<file path="config.mk">
export PLATFORM = ihp-sg13g2
export DESIGN_NAME = proj_minhash_sig
export DESIGN_NICKNAME = d
export VERILOG_FILES = /design/src/rtl/proj_minhash_pkg.sv /design/src/rtl/proj_minhash_min.sv /design/src/rtl/proj_minhash_sig.sv
export SDC_FILE = /design/constraint.sdc
export NUM_CORES = 1
export LEC_CHECK = 0
export BUFFER_PORTS_ARGS = -buffer_cell sg13g2_buf_2
export CAP_MARGIN = 25
export CORE_MARGIN = 25
export CORE_UTILIZATION = 62
export DETAILED_ROUTE_END_ITERATION = 6
export GPL_ROUTABILITY_DRIVEN = 0
export GPL_TIMING_DRIVEN = 0
export PLACE_DENSITY = 0.85
export SLEW_MARGIN = 20
export SYNTH_ARGS = -nofsm -noshare
export SYNTH_HDL_FRONTEND = slang
export SYNTH_SLANG_ARGS = --single-unit
</file>
<file path="constraint.sdc">
create_clock -name in_clk -period 2.6 [get_ports in_clk]
set_input_delay 0.39 -clock in_clk [delete_from_list [all_inputs] [get_ports in_clk]]
set_output_delay 0.39 -clock in_clk [all_outputs]
set_load 0.01 [all_outputs]
</file>
<file path="src/rtl/proj_minhash_pkg.sv">
// Hash constants, types and the linear hash helper shared by the
// MinHash signature block.
package proj_minhash_pkg;

    localparam int HASH_W   = 32;
    localparam int HASH_NUM = 4;

    // Full-width hash word; callers truncate to their own HASH_BITS.
    typedef logic [HASH_W-1:0] hash_t;
    typedef logic [$clog2(HASH_NUM)-1:0] hidx_t;

    localparam hash_t HASH_A [HASH_NUM] = '{32'd3, 32'd5, 32'd7, 32'd11};
    localparam hash_t HASH_B [HASH_NUM] = '{32'd1, 32'd2, 32'd3, 32'd4};

    function automatic hash_t hash_fn(input hidx_t k, input hash_t x);
        return HASH_A[k] * x + HASH_B[k];
    endfunction

endpackage

</file>
<file path="src/rtl/proj_minhash_min.sv">
// Combinational unsigned minimum over N packed W-bit values.
// Entry i occupies bits [i*W +: W].
module proj_minhash_min #(
    parameter int N = 3,
    parameter int W = 16
) (
    input  logic [N*W-1:0] vals,
    output logic [W-1:0]   result
);

    always_comb begin
        result = vals[W-1:0];
        for (int i = 1; i < N; i++) begin
            if (vals[i*W +: W] < result) begin
                result = vals[i*W +: W];
            end
        end
    end

endmodule

</file>
<file path="src/rtl/proj_minhash_sig.sv">
// MinHash signature generator: hashes each chunk element, keeps a running
// per-hash minimum over SET_CHUNKS chunks and emits one signature per set.
module proj_minhash_sig #(
    parameter int CHUNK_SIZE = 2,
    parameter int DATA_BITS  = 8,
    parameter int NUM_HASHES = 4,
    parameter int HASH_BITS  = 16,
    parameter int SET_CHUNKS = 4
) (
    input  logic                             in_clk,
    input  logic                             in_rst_n,
    input  logic [CHUNK_SIZE*DATA_BITS-1:0]  in_rdata,
    input  logic                             in_valid,
    input  logic                             in_clear,
    output logic [NUM_HASHES*HASH_BITS-1:0]  out_sig,
    output logic                             out_valid,
    output logic                             out_busy
);

    import proj_minhash_pkg::*;

    localparam int CW = (SET_CHUNKS > 1) ? $clog2(SET_CHUNKS) : 1;

    typedef logic [NUM_HASHES-1:0][CHUNK_SIZE-1:0][HASH_BITS-1:0] chunk_hash_t;
    typedef logic [NUM_HASHES-1:0][HASH_BITS-1:0] sig_t;

    logic [CW-1:0] chunk_cnt;
    logic          cnt_first;
    logic          cnt_last;

    chunk_hash_t   h_in;
    chunk_hash_t   s1_hash;
    logic          s1_valid;
    logic          s1_first;
    logic          s1_last;

    sig_t          run;
    sig_t          res;

    assign cnt_first = (chunk_cnt == '0);
    assign cnt_last  = (chunk_cnt == CW'(SET_CHUNKS - 1));
    assign out_busy  = (chunk_cnt != '0) | s1_valid;

    always_comb begin
        h_in = '0;
        for (int k = 0; k < NUM_HASHES; k++) begin
            for (int j = 0; j < CHUNK_SIZE; j++) begin
                h_in[k][j] = HASH_BITS'(hash_fn(hidx_t'(k),
                    hash_t'(in_rdata[j*DATA_BITS +: DATA_BITS])));
            end
        end
    end

    // On the first chunk of a set the running minimum is replaced by
    // all-ones so the reduction yields the chunk minimum alone.
    for (genvar k = 0; k < NUM_HASHES; k++) begin : g_min
        proj_minhash_min #(
            .N (CHUNK_SIZE + 1),
            .W (HASH_BITS)
        ) u_min (
            .vals   ({s1_hash[k], s1_first ? {HASH_BITS{1'b1}} : run[k]}),
            .result (res[k])
        );
    end

    always_ff @(posedge in_clk or negedge in_rst_n) begin
        if (!in_rst_n) begin
            chunk_cnt <= '0;
            s1_valid  <= 1'b0;
            s1_first  <= 1'b0;
            s1_last   <= 1'b0;
            s1_hash   <= '0;
            run       <= '0;
            out_sig   <= '0;
            out_valid <= 1'b0;
        end else if (in_clear) begin
            chunk_cnt <= '0;
            s1_valid  <= 1'b0;
            s1_first  <= 1'b0;
            s1_last   <= 1'b0;
            run       <= '0;
            out_valid <= 1'b0;
        end else begin
            s1_valid  <= in_valid;
            out_valid <= s1_valid & s1_last;
            if (in_valid) begin
                s1_hash   <= h_in;
                s1_first  <= cnt_first;
                s1_last   <= cnt_last;
                chunk_cnt <= cnt_last ? '0 : chunk_cnt + 1'b1;
            end
            if (s1_valid) begin
                run <= res;
                if (s1_last) begin
                    out_sig <= res;
                end
            end
        end
    end

endmodule

</file>
* Word-level counts from Yosys, hierarchy flattened
Index checks and enable logic that the tools add are counted.
** Operators by class
- Mux-type cells :: 23
- Magnitude comparators :: 8
- Multipliers :: 8
- Add/subtract/negate cells :: 9
- Eq/ne operators :: 1
- Reductions and logical operators :: 6
- Bitwise logic cells :: 3
** Operators by type and width (number)
- 2-to-1 mux 16 bit :: 12
- < comparator 16 bit :: 8
- 2-to-1 mux 64 bit :: 2
- adder 11 x 2 -> 12 bit (second input constant) :: 4
- multiplier 3 x 8 -> 11 bit (first input constant) :: 4
- adder 12 x 3 -> 13 bit (second input constant) :: 2
- multiplier 4 x 8 -> 12 bit (first input constant) :: 2
- adder 10 x 1 -> 11 bit (second input constant) :: 2
- multiplier 2 x 8 -> 10 bit (first input constant) :: 2
- 2-to-1 mux 1 bit :: 6
- 2-to-1 mux 2 bit :: 3
- nonzero test 2 bit :: 3
- AND reduction 3 bit :: 1
- adder 2 x 1 -> 2 bit (second input constant) :: 1
- equality test 2 bit (second input constant) :: 1
- logical NOT 2 bit :: 1
- AND reduction 2 bit :: 1
- bitwise AND 1 bit :: 1
- NOT 1 bit :: 1
- bitwise OR 1 bit :: 1
** Storage, ports and cells
- Output and inout bits :: 66
- Register bits after elaboration :: 262
- Logic and storage cells :: 76

* Depth between registers and ports, before layout
Gate-level depths: netlist of the first run.
- Depth after elaboration :: 7
- Gate-level depth with buffers :: 18
- Depth with buffers taken out :: 12

* Hierarchy
Synthesis of the first run repeated with hierarchy kept, for this count alone.
** Second synthesis, totals
- Cell total of the unflattened synthesis :: 2200
- Area, all modules :: 31313.3 sq um
** Modules (own cells, without submodules)
- proj_minhash_sig :: sequential area each 10483.6 sq um, area an instance 22466.6 sq um, cells each 1428, times used 1
- proj_minhash_min :: sequential area each 0.0 sq um, area an instance 2211.7 sq um, cells each 193, times used 4

* Worst setup path before layout of the first run
OpenSTA, ideal clock, no wires.
- Path kind :: flip-flop to flip-flop
- Start point :: register s1_hash[2] in the netlist's numbering
- End point :: register run[2] in the netlist's numbering
- Setup time :: 0.119 ns
- Period minus slack after synthesis :: 2.205 ns
- Path slack :: 0.395 ns
- Path buffers :: 5
- Arrival :: 2.086 ns
- Cell stages (with the launch flop) :: 18
- Cells stage by stage :: dfrbpq_1 -> buf_16 -> nand4_1 -> or2_1 -> a221oi_1 -> buf_4 -> o21ai_1 -> a21oi_2 -> buf_8 -> mux2_2 -> a221oi_1 -> nor4_2 -> a221oi_1 -> buf_4 -> or2_2 -> buf_8 -> mux2_2 -> a21o_1
** Between the ends
- Longest elaborated chain between the ends :: 6
** RTL lines
- from (decl) :: RTL line proj_minhash_sig.sv:32 : chunk_hash_t s1_hash;
- from (signal assigned) :: RTL line proj_minhash_sig.sv:87 : s1_hash <= h_in;
- < comparator 16 bit :: RTL line proj_minhash_min.sv:14 : if (vals[i*W +: W] < result) begin
- 2-to-1 mux 16 bit (*) :: RTL line proj_minhash_min.sv:14
- < comparator 16 bit :: RTL line proj_minhash_min.sv:14
- 2-to-1 mux 16 bit (*) :: RTL line proj_minhash_min.sv:14
- 2-to-1 mux 64 bit (*) :: RTL line proj_minhash_sig.sv:92 : if (s1_valid) begin
- 2-to-1 mux 64 bit (*) :: RTL line proj_minhash_sig.sv:76 : end else if (in_clear) begin
- to (signal assigned) :: RTL line proj_minhash_sig.sv:93 : run <= res;
- to (decl) :: RTL line proj_minhash_sig.sv:37 : sig_t run;
Mark *: on every way between the ends. The rest lies on a longest branch, timed or not. The select of a mux whose other input is x is not followed.
A chain may end at the register's enable or synchronous reset.

* Worst setup path after layout of the first run
- Start point :: register s1_first
- End point :: register run[52] in the netlist's numbering
** Between the ends
- Longest elaborated chain between the ends :: 7
** RTL lines
- from (decl) :: RTL line proj_minhash_sig.sv:34 : logic s1_first;
- from (signal assigned) :: RTL line proj_minhash_sig.sv:88 : s1_first <= cnt_first;
- 2-to-1 mux 16 bit (*) :: RTL line proj_minhash_sig.sv:61 : .vals ({s1_hash[k], s1_first ? {HASH_BITS{1'b1}} : run[k]}),
- < comparator 16 bit :: RTL line proj_minhash_min.sv:14
- 2-to-1 mux 16 bit (*) :: RTL line proj_minhash_min.sv:14
- < comparator 16 bit :: RTL line proj_minhash_min.sv:14
- 2-to-1 mux 16 bit (*) :: RTL line proj_minhash_min.sv:14
- 2-to-1 mux 64 bit (*) :: RTL line proj_minhash_sig.sv:92
- 2-to-1 mux 64 bit (*) :: RTL line proj_minhash_sig.sv:76
Marked as above.

==> results of run 1 <==
[worst max-delay path by stage]
stage	startpoint	to	depth (start not counted)
5_1_grt	s1_first	out_sig[57]	20
3_5_place_dp	s1_first	run[52]	23
6_report	s1_first	run[52]	20
2_1_floorplan	s1_hash[2]	run[2]	17
4_1_cts	s1_first	run[52]	21
3_3_place_gp	in_rst_n	out_sig[60]	1
[synth_stat cells]
master    instances  area share [%]
tielo             1           0.027
mux2_1           87             5.9
nand2_2           1           0.040
buf_16            1            0.17
or2_2             1           0.040
nor2_1          154             4.1
buf_4            43             2.3
a221oi_1         56             3.0
buf_8            23             2.0
inv_2             3           0.081
nand3_1          41             1.4
nand2b_1         55             1.9
nor2b_2           2           0.094
nand3b_1         10            0.47
and3_1            4            0.19
nor2b_1          54             1.8
inv_1           112             2.3
or3_1             8            0.38
a21oi_2           4            0.22
a22oi_1          50             2.0
nor4_2            3            0.24
and2_1           22            0.74
a21oi_1         140             4.7
mux2_2            4            0.30
nand4_1          16            0.65
buf_1           172             4.6
xor2_1           16            0.86
nor2_2            2           0.081
and4_1            4            0.22
or4_1             4            0.22
nand2_1         251             6.8
nor4_1           13            0.53
o21ai_1         297              10
xnor2_1          70             3.8
or2_1            18            0.61
nor3_1           54             1.8
buf_2            47             1.6
a21o_1           39             1.8
dfrbpq_1        176              32
nor3_2            1           0.061
[final cells by class]
cell class	instances	area [um^2]	share of cell area (%)
plain buffers	282	2905	9.367
clock buffers	49	1504	4.850
clock inverters	16	87.09	0.2808
inverters	115	633.2	2.042
multi-input cells	1481	14860	47.93
flip-flops and latches	176	8626	27.81
tie cells	19	137.9	0.4447
repair buffers	243	2255	7.272
[power breakdown]
part / switching (W) / internal [W]
logic: 0.00224 / 0.00194
registers: 0.000105 / 0.00411
clock network: 0.000919 / 0.00185
total: 0.00327 / 0.00789
[cells by family (layout without fill, tap and decap cells)]
family	Yosys count	in the layout	share of synthesized area (%)
compound gates	586	586	21.80
flops	176	176	32.00
simple gates	718	718	22.32
buf+inv	401	705	13.06
xor+xnor	86	86	4.633
other cells	1	19	0.02694
mux	91	91	6.155
[timing repair]
action                                  4_1_cts  5_1_grt
endpoints found under the hold margin         0        0
setup buffers                                 6       31
cloned                                        0        0
pin swaps                                    10       33
gates resized for setup                      43       37
endpoints found under the setup margin       80       70
[state kept, by name (all words and copies together) (netlist names)]
signal and flops:
run 45, out_valid 1, chunk_cnt 2, s1_first 1, s1_valid 1, s1_hash 80, s1_last 1, out_sig 45
[through the flow]
| step | total power, W | hold slack, ns | setup slack (ns) |
|---|---|---|---|
| final | 0.01116 | 0.2689 | -0.1194 |
| after global routing | 0.01155 | 0.2848 | -0.2003 |
| after CTS | 0.01079 | 0.2746 | -0.02157 |
| after detailed placement | 0.007865 | 0.2662 | -0.7924 |
| after global placement | 0.007641 | 0.2643 | -0.1902 |
| after floorplan | 0.006918 | 0.2624 | 0.3947 |
[cells in the final DEF, fill, tap and decap left out, drive strengths merged]
master / count
nand2: 252
nand3b: 10
nor2: 156
mux2: 91
a21o: 39
or3: 8
a22oi: 50
and4: 4
or2: 19
xor2: 16
nand4: 16
nand2b: 55
xnor2: 70
nand3: 41
nor4: 16
a221oi: 56
a21oi: 144
buf: 574
nor3: 55
and3: 4
dfrbpq: 176
nor2b: 56
tielo: 19
o21ai: 297
or4: 4
and2: 22
inv: 131
[layer usage]
| metal | share of wire, % | GRT usage (%) |
|---|---|---|
| Metal5 | 0.78 | 0.2763 |
| Metal4 | 12 | 1.725 |
| Metal3 | 43 | 20.94 |
| Metal2 | 44 | 33.11 |
==> metrics.md, run 1 <==
| Metric | Value |
|---|---|
| Status | `complete, but fails checks` |
| Violated checks | `max-fanout violations, negative setup slack` |
| Seq/Total Area, Yosys | `32.00%` |
| Max IR drop VDD | `10,130 uV` |
| Period utilisation layout | `104.6%` |
| Post-Route Setup TNS | `-0.7157 ns` |
| CTS Buf Count | `49` |
| DR pass1 iterations | `5` |
| Vias in the first global route | `15,306` |
| Worst slew margin | `84.48%` |
| Starting Density | `63.51%` |
| R2R Setup Slk | `-0.12 ns` |
| FF-to-FF End | `run[52]` |
| Cell area after layout | `31,010 um^2` |
| Max-fanout violation count | `1` |
| Peak Freq | `367.7 MHz` |
| Nets | `2,387` |
| WL/cell | `30.24 um` |
| Worst-path clk slew | `0.03 ns` |
| HP Start | `out_sig[60]` |
| Port Buffers | `49` |
| GRT Util Overall | `13.66%` |
| Final WS setup | `-0.1194 ns` |
| WP buf/inv | `10` |
| N_diodes | `0` |
| First-pass GRT wire length | `106.9 mm` |
| # setup viols final | `15` |
| Drc violations | `0` |
| Tmin final | `2.719 ns` |
| Dpl cells | `2,284` |
| Cell mode on critical path | `buf_16` |
| Synth Area per Inst | `13.09 um^2` |
| I/O Pins | `86` |
| Min-delay worst type | `flop to flop` |
| Core Box Area | `42,420 um^2` |
| Slew Viols, Final | `0` |
| Synthesized flop and latch total | `176` |
| Required time of the critical path | `2.81 ns` |
| CP arrival | `2.93 ns` |
| CTS HTree Levels | `5` |
| Clock skew | `0.009279 ns` |
| Hold Path Sink | `out_sig[60]` |
| Ratio of routed vias to standard cells | `7.024` |
| TritonCTS clock tree | `built` |
| RSZ-0062 raised after global routing | `yes` |
| Die Span X | `258.5 um` |
| Iter 0 DRT Violations | `1,798` |
| Metal2 Wirelength | `31.86 mm` |
| Row count | `54` |
| Layout cell share with drive strength beyond 1 | `11.13%` |
| CP max-delay cell | `a221oi_1` |
| Worst Max-Slew Pin Slew | `0.3893 ns` |
| Post-route ant nets | `0` |
| Worst path cell trace | `buf_8 -> buf_16 -> buf_16 -> a221oi_1 -> nand3_1 -> o21ai_1 -> a21o_1 -> buf_8 -> buf_16 -> buf_16 -> mux2_1 -> nand4_1 -> nand4_1 -> a221oi_1 -> a21oi_2 -> buf_8 -> buf_16 -> buf_16 -> buf_16 -> a221oi_1` |
| Crit path launch type | `flop` |
| Syn Std Cell Area | `26,940 um^2` |
| Die area | `66,800 um^2` |
| DP HPWL | `55.47 mm` |
| Crit. End Element | `flop` |
| Area post-placement | `28,670 um^2` |
| Clk buf depth | `3` |
| Routed WL | `72.01 mm` |
| TAP cells | `0` |
| Filler cells | `1,947` |
| Cells after synthesis | `2,059` |
| Pwr/cell area | `359.9 nW/um^2` |
| Die height | `258.5 um` |
| GRT overflow | `0` |
| Worst-Skew Late Latency | `0.38 ns` |
| Layout area overhead | `15.10%` |
| Max Cap Viol | `0` |
| Synth warn | `1` |
| Final non-filler cell total | `2,381` |
| Via count | `16,725` |
| CTS Sinks | `176` |
| Delay of the slowest critical-path stage | `0.23 ns` |
| CP delay by family, top | `compound AO/OA/AOI/OAI gates` |
| Endpoints failing hold | `0` |
| Setup Crit Path Kind | `flop to flop` |
| Hold_buf cts | `0` |
| Root Buffer | `buf_8` |
| Synth cell types | `40` |
| Reg-to-reg startpoint | `s1_first` |
| Metal3 wire length | `30.87 mm` |
| Initial antenna violation count | `0` |
| Worst Hold Path Cells | `1` |
| WL Metal4 | `8.709 mm` |
| Largest net degree at the start of global routing | `17` |
| Highest fanout seen on the critical path | `8` |
| Final core occ | `73.10%` |
| Reg2Reg Depth | `20` |
| Leakage | `933.2 nW` |
No activity file was read; power rests on OpenSTA's default activity.
==> run 2, diff against run 1 <==
--- a/config.mk
+++ b/config.mk
@@ -8,12 +8,13 @@
 export BUFFER_PORTS_ARGS = -buffer_cell sg13g2_buf_2
 export CAP_MARGIN = 25
 export CORE_MARGIN = 25
-export CORE_UTILIZATION = 62
+export CORE_UTILIZATION = 63
 export DETAILED_ROUTE_END_ITERATION = 6
 export GPL_ROUTABILITY_DRIVEN = 0
 export GPL_TIMING_DRIVEN = 0
-export PLACE_DENSITY = 0.85
+export PLACE_DENSITY_LB_ADDON = 0.1
 export SLEW_MARGIN = 20
 export SYNTH_ARGS = -nofsm -noshare
 export SYNTH_HDL_FRONTEND = slang
+export SYNTH_HIERARCHICAL = 1
 export SYNTH_SLANG_ARGS = --single-unit
==> metrics.md, run 2 <==
| Metric | Value |
|---|---|
| Cell mode on critical path | `buf_16` |
| Leakage | `952.2 nW` |
| Max-fanout violation count | `0` |
| Layout cell share with drive strength beyond 1 | `13.53%` |
| Die height | `273.0 um` |
| Via count | `18,176` |
| WL/cell | `29.02 um` |
| Highest fanout seen on the critical path | `8` |
| Crit path launch type | `flop` |
| Final WS setup | `-0.3204 ns` |
| Nets | `2,777` |
| DR pass1 iterations | `5` |
| Cells after synthesis | `2,200` |
| Pre-CTS worst setup slack | `-1.200 ns` |
| Dpl cells | `2,628` |
| XOR/XNOR Fraction of Synth Area | `6.072%` |
| CTS HTree Levels | `2` |
| Most common cell after layout, fill and taps aside | `buf_1` |
| Post-synth top area share | `33.48%` |
| CTS Sinks | `214` |
| CTS Buf Count | `32` |
| RSZ-0062 raised after global routing | `yes` |
| TAP cells | `0` |
| Routed WL | `80.00 mm` |
| Largest net degree at the start of global routing | `9` |
| GRT Util Overall | `13.71%` |
| Biggest area consumer among synthesized cells | `dfrbpq_1` |
| Combinational cell fraction of total power | `29.2%` |
| CP delay by family, top | `buffers and inverters` |
| Violated checks | `negative setup slack` |
| Post-synth top cells | `248 x o21ai_1, 241 x nand2_1, 214 x dfrbpq_1` |
| Worst slew margin | `85.36%` |
| Internal Dissipation | `0.008137 W` |
| WL Metal4 | `7.329 mm` |
| Syn Std Cell Area | `31,310 um^2` |
| Pwr/cell area | `290.7 nW/um^2` |
| Delay of the slowest critical-path stage | `0.23 ns` |
| Worst-path clk slew | `0.03 ns` |
| Worst-Skew Late Latency | `0.31 ns` |
| Synth area leaders | `dfrbpq_1 33%, mux2_1 9.9%, o21ai_1 7.2%` |
| Seq/Total Area, Yosys | `33.48%` |
| Initial antenna violation count | `0` |
| Max IR drop VDD | `6663 uV` |
| Clk buf depth | `3` |
| DP HPWL | `61.80 mm` |
| Required time of the critical path | `2.79 ns` |
| Die Span X | `273.0 um` |
| Area fraction in compound gates after synthesis | `17.32%` |
| Most frequent cells in the layout | `319 x buf_1, 248 x o21ai_1, 213 x dfrbpq_1, 210 x nand2_1, 174 x tielo` |
| Largest reg by FF count | `s1_hash` |
| Max Cap Viol | `0` |
| Synthesized flop and latch total | `214` |
| CP max-delay cell | `or4_1` |
| Row count | `58` |
| Clock skew | `0.01161 ns` |
| Worst Max-Slew Pin Slew | `0.3670 ns` |
| Ratio of routed vias to standard cells | `6.593` |
| Final non-filler cell total | `2,757` |
| Switch Pwr | `0.002866 W` |
| Endpoints failing hold | `0` |
| Max Used Layer | `Metal5` |
| # setup viols final | `112` |
| Clock power frac | `24.4%` |
| Combinational family with the most area after synthesis | `simple AND/OR/NAND/NOR gates` |
| Post-synthesis mux area share | `12.91%` |
| Root Buffer | `buf_8` |
| Post-synth top flop | `dfrbpq_1` |
| GRT overflow | `0` |
| CP arrival | `3.11 ns` |
| Metal2 Wirelength | `37.79 mm` |
| WP buf/inv | `9` |
| Worst Hold Path Cells | `2` |
| Port Buffers | `75` |
| Hold_buf cts | `0` |
| Simple-gate portion of the synthesized area | `23.40%` |
| Status | `complete, but fails checks` |
| Drc violations | `0` |
| Die area | `74,500 um^2` |
| Sequential share of power | `46.4%` |
| CP Depth | `21` |
| Min-delay worst type | `flop to flop` |
| First-pass GRT wire length | `121.4 mm` |
| Starting Density | `64.27%` |
| Synth warn | `7` |
| Metal3 wire length | `34.66 mm` |
| Vias in the first global route | `17,146` |
| Reg2Reg Depth | `21` |
| Synth Area per Inst | `14.23 um^2` |
| Crit. End Element | `flop` |
| Period utilisation layout | `112.3%` |
| Peak Freq | `342.4 MHz` |
| Top-count cell post-synth | `o21ai_1` |
| Layout area overhead | `20.89%` |
| Switching part of the total power | `26.05%` |
| TritonCTS clock tree | `built` |
| Iter 0 DRT Violations | `1,616` |
| Top flop regs | `s1_hash (80), out_sig (64), run (64)` |
| Post-route ant nets | `0` |
| Max reg flops | `80` |
| I/O Pins | `86` |
| Slew Viols, Final | `0` |
| Core Box Area | `48,720 um^2` |
| Setup Crit Path Kind | `flop to flop` |
| Tmin final | `2.920 ns` |
| N_diodes | `0` |
| Synth cell types | `37` |
| Worst path cell trace | `buf_16 -> buf_16 -> buf_16 -> buf_1 -> or2_1 -> xnor2_1 -> nand4_1 -> or4_1 -> o21ai_1 -> buf_4 -> buf_8 -> mux2_1 -> xor2_1 -> nor3_1 -> o21ai_1 -> o21ai_1 -> buf_4 -> buf_16 -> buf_16 -> mux2_2 -> mux2_1` |
==> run 2: area by class of cell <==
cell class / count / area [um^2]
fillers: 2075 / 10870
flip-flops and latches: 214 / 10490
clock buffers: 33 / 1388
clock inverters: 1 / 7.258
inverters: 81 / 451.8
repair buffers: 351 / 3424
multi-input cells: 1750 / 19040
plain buffers: 153 / 1796
tie cells: 174 / 1263
==> run 2: repair_timing <==
item | in CTS | in global routing
pin swaps | 66 | 50
endpoints found under the setup margin | 114 | 114
setup buffers | 92 | 22
resized for setup | 121 | 79
endpoints found under the hold margin | 0 | 0
==> run 2: per-layer routing <==
| metal | track usage, % | vias up |
|---|---|---|
| Metal1 | - | 8647 |
| Metal2 | 33.51 | 8410 |
| Metal4 | 1.472 | 26 |
| Metal5 | 0.03729 | - |
| Metal3 | 21.24 | 1093 |
==> run 2: power by group through the flow <==
stage	clock (W)	sequential, W	combinational (W)
global route	0.00279	0.00514	0.00346
finish	0.00269	0.00511	0.00321
global placement	0	0.00517	0.00252
floorplan	0	0.00506	0.00204
detailed placement	0	0.00513	0.00272
CTS	0.00266	0.00510	0.00299
==> run 2: kinds of logic (layout without fill, tap and decap cells) <==
family / Yosys count / count (layout)
and+or+nand+nor: 855 / 855
AOI/OAI and AO/OA: 546 / 546
buffers and inverters: 235 / 619
muxes: 218 / 218
DFF: 214 / 214
xor gates and xnor gates: 131 / 131
other: 1 / 174
==> run 2: worst reg2reg max path: cells and delay by family (launching register included) <==
kind                   cells  stage delay (ns)
AO/OA/AOI/OAI              3             0.43
XOR/XNOR                   2             0.20
buffers and inverters      9             0.84
flip-flops                 1             0.20
multiplexers               3             0.50
AND/OR/NAND/NOR            4             0.63
==> run 2: worst paths after layout <==
path | from | endpoint | slack [ns]
setup / recovery | s1_first | out_sig[41] | -0.32
hold / removal | s1_hash[67] | s1_hash[67] | 0.28
setup reg to reg | s1_first | out_sig[41] | -0.32
hold reg to reg | s1_hash[67] | s1_hash[67] | 0.28
max in group asynchronous | in_rst_n | run[17] | 1.25
min in group asynchronous | in_rst_n | run[28] | 0.73
==> run 2: metrics by stage <==
| step | utilization (%) | setup TNS, ns | cell area, um^2 | total power, W | hold WS, ns |
|---|---|---|---|---|---|
| after global placement | 68.24 | -156.58 | 33250 | 0.007696 | 0.2718 |
| after CTS | 76.56 | -14.08 | 37300 | 0.01076 | 0.2890 |
| after detailed placement | 70.92 | -112.30 | 34560 | 0.007856 | 0.2814 |
| final | 77.69 | -24.90 | 37860 | 0.01100 | 0.2847 |
| after floorplan | - | 0 | 32570 | 0.007098 | 0.2624 |
| after global routing | 77.69 | -45.07 | 37860 | 0.01138 | 0.2970 |
==> run 3, diff against run 2 <==
--- a/config.mk
+++ b/config.mk
@@ -5,13 +5,15 @@
 export SDC_FILE = /design/constraint.sdc
 export NUM_CORES = 1
 export LEC_CHECK = 0
+export ABC_AREA = 1
 export BUFFER_PORTS_ARGS = -buffer_cell sg13g2_buf_2
 export CAP_MARGIN = 25
 export CORE_MARGIN = 25
-export CORE_UTILIZATION = 63
+export CORE_UTILIZATION = 62
 export DETAILED_ROUTE_END_ITERATION = 6
 export GPL_ROUTABILITY_DRIVEN = 0
 export GPL_TIMING_DRIVEN = 0
+export HOLD_SLACK_MARGIN = 0.12
 export PLACE_DENSITY_LB_ADDON = 0.1
 export SLEW_MARGIN = 20
 export SYNTH_ARGS = -nofsm -noshare
==> metrics.md, run 3 <==
| Metric | Value |
|---|---|
| Max Cap Viol | `0` |
| Ratio of routed vias to standard cells | `6.190` |
| Highest fanout seen on the critical path | `5` |
| Reg-to-reg startpoint | `s1_first` |
| Root Buffer | `buf_8` |
| Nets | `2,689` |
| FF-to-FF End | `out_sig[1]` |
| GRT Util Overall | `12.59%` |
| GRT overflow | `0` |
| Synth area leaders | `dfrbpq_1 38%, nand2_1 15%, inv_1 6.0%` |
| Crit path launch type | `flop` |
| DP HPWL | `51.51 mm` |
| Synthesized flop and latch total | `214` |
| First-pass GRT wire length | `102.9 mm` |
| Cells after synthesis | `2,220` |
| Slew Viols, Final | `0` |
| Dpl cells | `2,512` |
| Final Power | `0.01279 W` |
| Combinational cell fraction of total power | `36.9%` |
| Filler cells | `1,819` |
| Post-route ant nets | `0` |
| Post-synth top flop | `dfrbpq_1` |
| Drc violations | `0` |
| Starting Density | `63.46%` |
| WL/cell | `26.21 um` |
| Final core occ | `79.30%` |
| Worst-path clk slew | `0.03 ns` |
| I/O Pins | `86` |
| Die height | `262.2 um` |
| Clock skew | `0.01289 ns` |
| Crit. End Element | `flop` |
| Peak Freq | `340.7 MHz` |
| TritonCTS clock tree | `built` |
| Required time of the critical path | `2.79 ns` |
| Port Buffers | `74` |
| Top-count cell post-synth | `nand2_1` |
| Pwr/cell area | `366.6 nW/um^2` |
| Hold_buf cts | `0` |
| Max reg flops | `80` |
| CP startpoint | `s1_first` |
| HP Start | `in_rdata[0]` |
| Clk buf depth | `3` |
| CTS Sinks | `214` |
| Seq/Total Area, Yosys | `37.54%` |
| RSZ-0062 raised after global routing | `yes` |
| Violated checks | `negative setup slack` |
| CTS HTree Levels | `2` |
| Largest net degree at the start of global routing | `11` |
| Top flop regs | `s1_hash (80), out_sig (64), run (64)` |
| Core Box Area | `44,010 um^2` |
| Delay of the slowest critical-path stage | `0.17 ns` |
| Tmin final | `2.935 ns` |
| Iter 0 DRT Violations | `1,390` |
| Biggest area consumer among synthesized cells | `dfrbpq_1` |
| Synth warn | `7` |
| Syn Std Cell Area | `27,930 um^2` |
| Die Span X | `262.2 um` |
| Synth cell types | `34` |
| Most frequent cells in the layout | `329 x nand2_1, 300 x inv_1, 295 x nand2_2, 216 x buf_1, 214 x dfrbpq_1` |
| Max-fanout violation count | `0` |
| Switch Pwr | `0.003961 W` |
| N_diodes | `0` |
| Period utilisation layout | `112.9%` |
| Worst slew margin | `85.27%` |
| Endpoints failing hold | `0` |
| Setup Crit Path Kind | `flop to flop` |
| Routed WL | `69.95 mm` |
| Synth Area per Inst | `12.58 um^2` |
| Initial antenna violation count | `0` |
| Via count | `16,520` |
| Status | `complete, but fails checks` |
| TAP cells | `0` |
| Most common cell after layout, fill and taps aside | `nand2_1` |
| Vias in the first global route | `15,278` |
| Pre-CTS worst setup slack | `-1.291 ns` |
| Sequential share of power | `42.2%` |
| Final non-filler cell total | `2,669` |
| Multi-input logic area | `15,800 um^2` |
| Worst Max-Slew Pin Slew | `0.3692 ns` |
| Die area | `68,770 um^2` |
| Switching part of the total power | `30.96%` |
| Leakage | `846.6 nW` |
| CP arrival | `3.13 ns` |
| Row count | `55` |
| Post-synth top cells | `573 x nand2_1, 310 x inv_1, 214 x dfrbpq_1` |
| CP max-delay cell | `dfrbpq_1` |
| DR pass1 iterations | `5` |
| Worst Setup EP | `out_sig[1]` |
| Final WS setup | `-0.3349 ns` |
| Max IR drop VDD | `6429 uV` |
| Clock power frac | `20.9%` |
| Layout area overhead | `24.95%` |
| Worst-Skew Late Latency | `0.32 ns` |
| Register area | `10,480 um^2` |
| Cell mode on critical path | `nand2_2` |
| Post-synth top area share | `37.54%` |
| Largest reg by FF count | `s1_hash` |
| CTS Buf Count | `32` |
| # setup viols final | `120` |
| Min-delay worst type | `input port to flop` |
| Reg2Reg Depth | `39` |
| Internal Dissipation | `0.008833 W` |
| Hold Slack | `0.2784 ns` |
| R2R Setup Slk | `-0.33 ns` |
| Layout cell share with drive strength beyond 1 | `21.81%` |
[run 3: worst max-delay path, delay by kind of cell (launching register included)]
kind                   cells  cell delay (ns)
XOR/XNOR                   1             0.11
multiplexers               1             0.13
buffers and inverters      8             0.62
AND/OR/NAND/NOR           29             1.80
flip-flops                 1             0.17
[run 3: per-stage QoR]
step	instance area, um^2	setup TNS, ns
floorplan	28720	0
global placement	29390	-166.28
detailed placement	30180	-125.26
CTS	33740	-8.283
global route	34900	-49.25
finish	34900	-29.70
[run 3: what timing repair did]
item                       4_1_cts  5_1_grt
pin swaps                       84       76
gates resized for setup        302      153
cloned                           0        0
setup buffers                   78       56
setup endpoints to repair      120      120
[run 3: logic make-up (layout without fill, tap and decap cells)]
logic type	count (synthesis)	in the layout	share of synthesized area (%)
xor gates and xnor gates	108	108	5.614
other	1	110	0.02599
DFF	214	214	37.54
buffers and inverters	406	746	9.798
and+or+nand+nor	1044	1044	29.63
AOI/OAI and AO/OA	383	383	13.23
muxes	64	64	4.158
[run 3: how the worst min path moves through the flow]
stage | to | slack (ns) | cells past startpoint
6_report | s1_hash[97] | 0.28 | 3
5_1_grt | s1_hash[97] | 0.26 | 3
4_1_cts | s1_hash[97] | 0.26 | 3
3_5_place_dp | s1_last | 0.29 | 2
3_3_place_gp | s1_last | 0.29 | 2
2_1_floorplan | s1_last | 0.27 | 2
[run 3: layer usage]
layer / wire [um] / up-vias / global-route usage (%)
Metal3: 28830 / 948 / 19.13
Metal5: 238 / - / 0
Metal2: 33700 / 7535 / 31.41
Metal1: - / 8012 / -
Metal4: 7183 / 25 / 1.240
[run 3: power by group through the flow]
stage	clock, W	combinational, W	sequential (W)
after floorplan	0	0.00244	0.00534
after global placement	0	0.00312	0.00544
after detailed placement	0	0.00330	0.00542
after CTS	0.00266	0.00408	0.00538
after global routing	0.00279	0.00511	0.00544
final	0.00268	0.00472	0.00540
[run 3: area by class of cell]
class / instances / area share [%]
multi-input cells: 1599 / 45.28
flip-flops and latches: 214 / 30.04
repair buffers: 307 / 9.816
inverters: 321 / 5.127
clock buffers: 33 / 3.978
plain buffers: 84 / 3.452
tie cells: 110 / 2.288
clock inverters: 1 / 0.02080
